[src/rtl/ofmap_write_packer.sv]
// ofmap_write_packer: packs LANES input beats into one memory word and writes num_words words from base_addr
// clock, reset             rising-edge clock, asynchronous active-high reset
// start, base_addr, num_w  job launch and parameters, sampled only in IDLE
// in_valid, in_data, in_ready  input beat stream, accepted when in_valid & in_ready
// we, wraddress, wdata     memory write port, we pulses one cycle per packed word
// busy, done               busy while not IDLE, done pulses for the single DONE cycle
module ofmap_write_packer #(
  parameter int LANES = 4,
  parameter int LANE_WIDTH = 128,
  parameter int ADDR_BITS = 10
) (
  input  logic                          clock,
  input  logic                          reset,
  input  logic                          start,
  input  logic [ADDR_BITS-1:0]          base_addr,
  input  logic [ADDR_BITS:0]            num_words,
  input  logic                          in_valid,
  input  logic [LANE_WIDTH-1:0]         in_data,
  output logic                          in_ready,
  output logic                          we,
  output logic [ADDR_BITS-1:0]          wraddress,
  output logic [LANES*LANE_WIDTH-1:0]   wdata,
  output logic                          busy,
  output logic                          done
);
  localparam int LW = LANES > 1 ? $clog2(LANES) : 1;
  localparam logic [LW-1:0] LAST_LANE = LW'(LANES - 1);
  localparam logic [ADDR_BITS:0] W1 = 1;
  typedef enum logic [1:0] {IDLE, PACK, DONE} state_t;
  state_t state, state_n;
  logic [LW-1:0] lane_cnt;
  logic [ADDR_BITS:0] word_cnt, num_q;
  logic [ADDR_BITS-1:0] addr_cnt;
  logic [(LANES-1)*LANE_WIDTH-1:0] buffer;
  logic acc, word_end;
  assign in_ready = state == PACK;
  assign busy = state != IDLE;
  assign done = state == DONE;
  assign acc = in_valid & in_ready;
  assign word_end = acc & (lane_cnt == LAST_LANE);
  always_comb
    state_n = state == IDLE ? (start ? (num_words == '0 ? DONE : PACK) : IDLE) :
              state == PACK ? (word_end && word_cnt == num_q - W1 ? DONE : PACK) : IDLE;
  always_ff @(posedge clock or posedge reset)
    if (reset) state <= IDLE;
    else state <= state_n;
  always_ff @(posedge clock or posedge reset)
    if (reset) begin
      lane_cnt <= '0;
      word_cnt <= '0;
      num_q <= '0;
      addr_cnt <= '0;
      buffer <= '0;
      we <= 1'b0;
      wraddress <= '0;
      wdata <= '0;
    end else begin
      we <= 1'b0;
      if (state == IDLE && start) begin
        addr_cnt <= base_addr;
        num_q <= num_words;
        word_cnt <= '0;
        lane_cnt <= '0;
      end
      if (acc) begin
        lane_cnt <= word_end ? '0 : lane_cnt + LW'(1);
        for (int k = 0; k < LANES - 1; k++)
          if (lane_cnt == LW'(k)) buffer[k*LANE_WIDTH +: LANE_WIDTH] <= in_data;
        if (word_end) begin
          wdata <= {in_data, buffer};
          wraddress <= addr_cnt;
          we <= 1'b1;
          addr_cnt <= addr_cnt + ADDR_BITS'(1);
          word_cnt <= word_cnt + W1;
        end
      end
    end
endmodule

[config.mk]
export PLATFORM = asap7
export DESIGN_NAME = ofmap_write_packer
export DESIGN_NICKNAME = d
export VERILOG_FILES = /design/src/rtl/ofmap_write_packer.sv
export SDC_FILE = /design/constraint.sdc
export NUM_CORES = 2
export LEC_CHECK = 0
export BUFFER_PORTS_ARGS = -buffer_cell BUFx2_ASAP7_75t_R
export CAP_MARGIN = 20
export CORE_AREA = 1 1 36.5 36.7
export CORNER = BC
export CTS_CLUSTER_DIAMETER = 8
export DETAILED_ROUTE_END_ITERATION = 8
export DIE_AREA = 0 0 37.5 37.7
export PLACE_DENSITY = 0.71
export SYNTH_ARGS = -nofsm -noshare
export SYNTH_HDL_FRONTEND = slang
export SYNTH_SLANG_ARGS = --single-unit
export TNS_END_PERCENT = 10
[constraint.sdc]
# times in ps, capacitances in fF
create_clock -name clock -period 1940 [get_ports clock]
set_input_delay 291 -clock clock [delete_from_list [all_inputs] [get_ports clock]]
set_output_delay 291 -clock clock [all_outputs]
set_load 5 [all_outputs]
Yosys cells after proc, flatten, opt, wreduce, memory -nomap -nowiden --
Index checks and enable logic that the tools add are counted.
Storage, ports and cells: input port bits 153, bits in registers 943
Operators by class: equal/unequal tests 6, reductions and logical operators 11, multiplexer cells 16, add/subtract/negate cells 4, bitwise logic cells 2
Operators with widths (number):
- $mux W11 | 3
- $mux W10 | 3
- $mux W2 | 8
- $add A11 B1 Y11 const B | 1
- $eq A11 B11 Y1 | 1
- $logic_not A11 Y1 | 1
- $sub A11 B1 Y11 const B | 1
- $add A10 B1 Y10 const B | 1
- $reduce_and A2 Y1 | 4
- $eq A2 B2 Y1 const B | 3
- $eq A2 B1 Y1 const B | 2
- $logic_not A2 Y1 | 2
- $reduce_bool A2 Y1 | 2
- $add A2 B1 Y2 const B | 1
- $and A1 B1 Y1 | 2
- $logic_and A1 B1 Y1 | 2
- $mux W1 | 2

Longest topological paths before layout --
word-level depth 7, mapped depth 9, depth with buffers taken out 6

Least setup slack after synthesis --
OpenSTA, ideal clock, no wires.
path kind in2reg, from input in_valid, to register wdata[0], buffers on the path 4, data required time 1925.3 ps, path slack 1482.6 ps, arrival time 442.7 ps, stages 8, path through INVx1 OR5x1 BUFx3 INVx2 BUFx2 BUFx2 BUFx2 OA21x2
On the way: longest elaborated chain between the ends 3
Ends and longest elaborated chain:
- from (decl) | RTL line 17 | input logic in_valid,
- $and A1 B1 Y1 (*) | RTL line 39 | assign acc = in_valid & in_ready;
- $and A1 B1 Y1 | RTL line 40 | assign word_end = acc & (lane_cnt == LAST_LANE);
- $reduce_and A2 Y1 (no line) (*)
- to (signal assigned) | RTL line 70 | wdata <= {in_data, buffer};
- to (decl) | RTL line 22 | output logic [LANES*LANE_WIDTH-1:0] wdata,
Every way passes the cells marked *; elsewhere a longest branch is shown, timed or not. A chain may end at the register's enable or synchronous reset.

Worst setup path in the final report --
from input in_valid, to register wdata[371]
Same word-level chain as after synthesis.

==> results.md <==
- Routed wire length: between 10,000 and 15,000 um
- Post-synthesis cell count: ~3,700
- CTS buffer count: between 50 and 60
- Dpl hpwl: approximately 9000 um
- Largest net degree at the start of global routing: between 100 and 150
- Routing usage on M4: under 10%
- Area growth from synthesis to final layout: 19.6%
- Vias post-DR: between 30,000 and 40,000
- Routed WL per cell: 2.33 um
- Die Ht: around 38 um
- Setup TNS: 0 ps
- Drt pass-1 iters: 5
- CTS tree: done
- Crit path time final: between 700 and 800 ps
- Max Cap Viol: 0
- DR iter-0 viols: about 900
- Slew Viols, Final: 150
- Std-Cell Rows: between 100 and 150
- Skew final: about 10 ps
- Core Util, Final: between 50 and 60%
- H-tree depth: 2
- Synth area leaders: DFFASRHQNx1 61%, OA21x2 16%, NAND2x1 12%
- Crit. End Element: flop
- Hold buffer count at CTS: 0
- Power per cell area: 5060 mW/mm^2
- Outcome: finished, violations left
- Top FF cell, synth: DFFASRHQNx1
- First-pass GRT wire length: slightly below 20,000 um
- CP max stage cell: OR5x2
- Cts repair resizes: 0
- Critical path class: input pin to flop
- RSZ-0062 raised after global routing: no
- Cell variety after synth: 34
- Max stage delay on crit path: 67 ps
- Die width: 37.5 um
- # setup viols final: 0
- Placed cells: roughly 5,400
- Total leakage power: between 300 and 400 nW
- YS warnings: 1
- Vias in the first global route: around 33,000
- Violated checks: max-slew violations
- Slew HR: -21.6%
- CP Cell Sequence: BUFx2 -> INVx1 -> OR5x2 -> INVx6 -> BUFx6f -> BUFx6f -> OA21x2
- Post-CTS setup buffers: 0
- Final Cycle Share: between 30 and 40%
- Worst path arrival time: a little under 800 ps
- Asr flop ratio synth: 100%
- Worst slew pin tran: a little under 400 ps
- Final Hold Vio Count: 0
- Antenna Nets Post-Route: 0
- Die area: around 0.0014 sq mm
- Clk buf depth: 3
- Crit start category: input pin
- Tot Pwr: between 3 and 4 mW
- Clock root buffer: BUFx8
- Port Buffers: 678
- Share of layout cells above drive strength 1: between 30% and 40%
- Synth Cell Area: approximately 590 sq um
- Top Usage Layer GRT: M2
- Starting Density: between 40% and 50%
- Most used cell, CP: BUFx6f
- Total track usage: between 10% and 20%
- Fin nets: roughly 5,300
- GRT Residual Overflow: 0
- Final cell count without fillers: about 5,500
- CP max FO: 125
- Ports: about 680
- Worst VDD drop: 1.59 mV
- CTS sink cnt: 943
- Max frequency: 1400 MHz
- Area leader, netlist: DFFASRHQNx1
- Seq/Total Area, Yosys: 61.0%
- Top-area cell type share of the netlist area: approximately 60%
- Detailed-route DRC error count: 0
- Total inserted antenna cells: 0
- Core ar.: 0.00125 sq mm
- GP Congestion: around 0.57
- M3 Usage GRT: 20.0%
- #FFs+latches synth: ~940
- Fill cells: about 6,400
- Clock latency on the worst-skew pair: about 83 ps
- Post-Syn Area per Cell: between 0.15 and 0.2 sq um
- Clock transition at path regs: 13 ps
- Grt M2 use: approximately a quarter
- Drt via density: between 6 and 7
- CP Data Required Time: 2001 ps
- Hold Crit Class: flop to flop
==> flip-flops by register name, summed over array words and instances (netlist names) <==
register   flops
state          2
we             1
addr_cnt      10
word_cnt      11
wdata        512
wraddress     10
buffer       384
lane_cnt       2
num_q         11
==> logic make-up (layout without fill, tap and decap cells) <==
family          count (synthesis)  in the layout  synth area share (%)
simple gates                  975            975                  14.6
other cells                     1            943               0.00747
xor+xnor                       10             10                 0.274
compound gates                983            983                  17.2
flops                         943            943                  61.0
buf+inv                       764           1361                  6.83
==> final cells by class <==
class,instances,area (sq um),share of cell area [%]
tie,943,41.2,5.89
clock buffer,68,19.5,2.78
timing repair buffer,710,54.1,7.72
tap,328,9.56,1.37
multi-input combinational,1968,188,26.9
sequential,943,357,51.0
inverter,550,24.2,3.46
clock inverter,33,6.02,0.860
==> worst paths after layout <==
path                                           from                        to  slack, ps  cells after the start
max                                        in_valid    wdata[371]$_DFFE_PP0P_       1227                      7
min                        wraddress[1]$_DFFE_PP0P_  wraddress[1]$_DFFE_PP0P_         40                      1
max reg2reg                      state[1]$_DFF_PP0_    wdata[243]$_DFFE_PP0P_       1386                      7
min reg2reg                wraddress[1]$_DFFE_PP0P_  wraddress[1]$_DFFE_PP0P_         40                      1
max in group asynchronous                     reset    word_cnt[10]$_DFF_PP0_       1330                      7
min in group asynchronous                     reset    wdata[308]$_DFFE_PP0P_        212                      2
==> cells in the mapped netlist (all sizes together) (8+ instances only) <==
library cell  count
OA21            927
XNOR2             9
NAND2           792
AO21             22
AND3             12
OAI21            15
OR2             135
BUF             214
INV             550
OR3               8
DFFASRHQN       943
OR4               9
==> per-layer routing <==
layer	routed length (um)	share of wire, %
M7	5	0.039
M3	5940	46
M4	1820	14
M2	4560	35
M6	0	0
M5	584	4.5
==> layout by cell type (no fill, tap or decap), drive strengths merged <==
master       n
OR5          5
NAND2      792
AO32         3
OA21       927
XOR2         1
AO222        1
AO31         1
AND3        12
AO22         1
DFFASRHQN  943
OR2        135
CKINVDC     11
OA211        5
BUF        778
AO21        22
AOI21        4
OAI22        2
AND4         3
OR4          9
NOR2         7
OR3          8
OAI21       15
TIEHI      943
XNOR2        9
AND2         4
OA222        2
INV        572
==> power by group <==
group	switching [mW]	internal (mW)	total, mW
Combinational	0.822	0.669	1.49
Sequential	0.197	1.27	1.46
Clock	0.288	0.301	0.589
==> metrics by stage <==
stage	hold slack (ps)	instance area (sq um)	setup slack (ps)
after floorplan	38.1	627	735
after global placement	39.6	674	1246
after detailed placement	39.9	674	1247
after CTS	37.9	699	1337
after global routing	40.6	700	1253
final	39.7	700	1227
==> worst max-delay path: cells and delay by family <==
family	cells	cell delay (ps)
buffers and inverters	5	168
and+or+nand+nor	1	67
AOI/OAI and AO/OA	1	41
(Power assumes the default switching activity.)
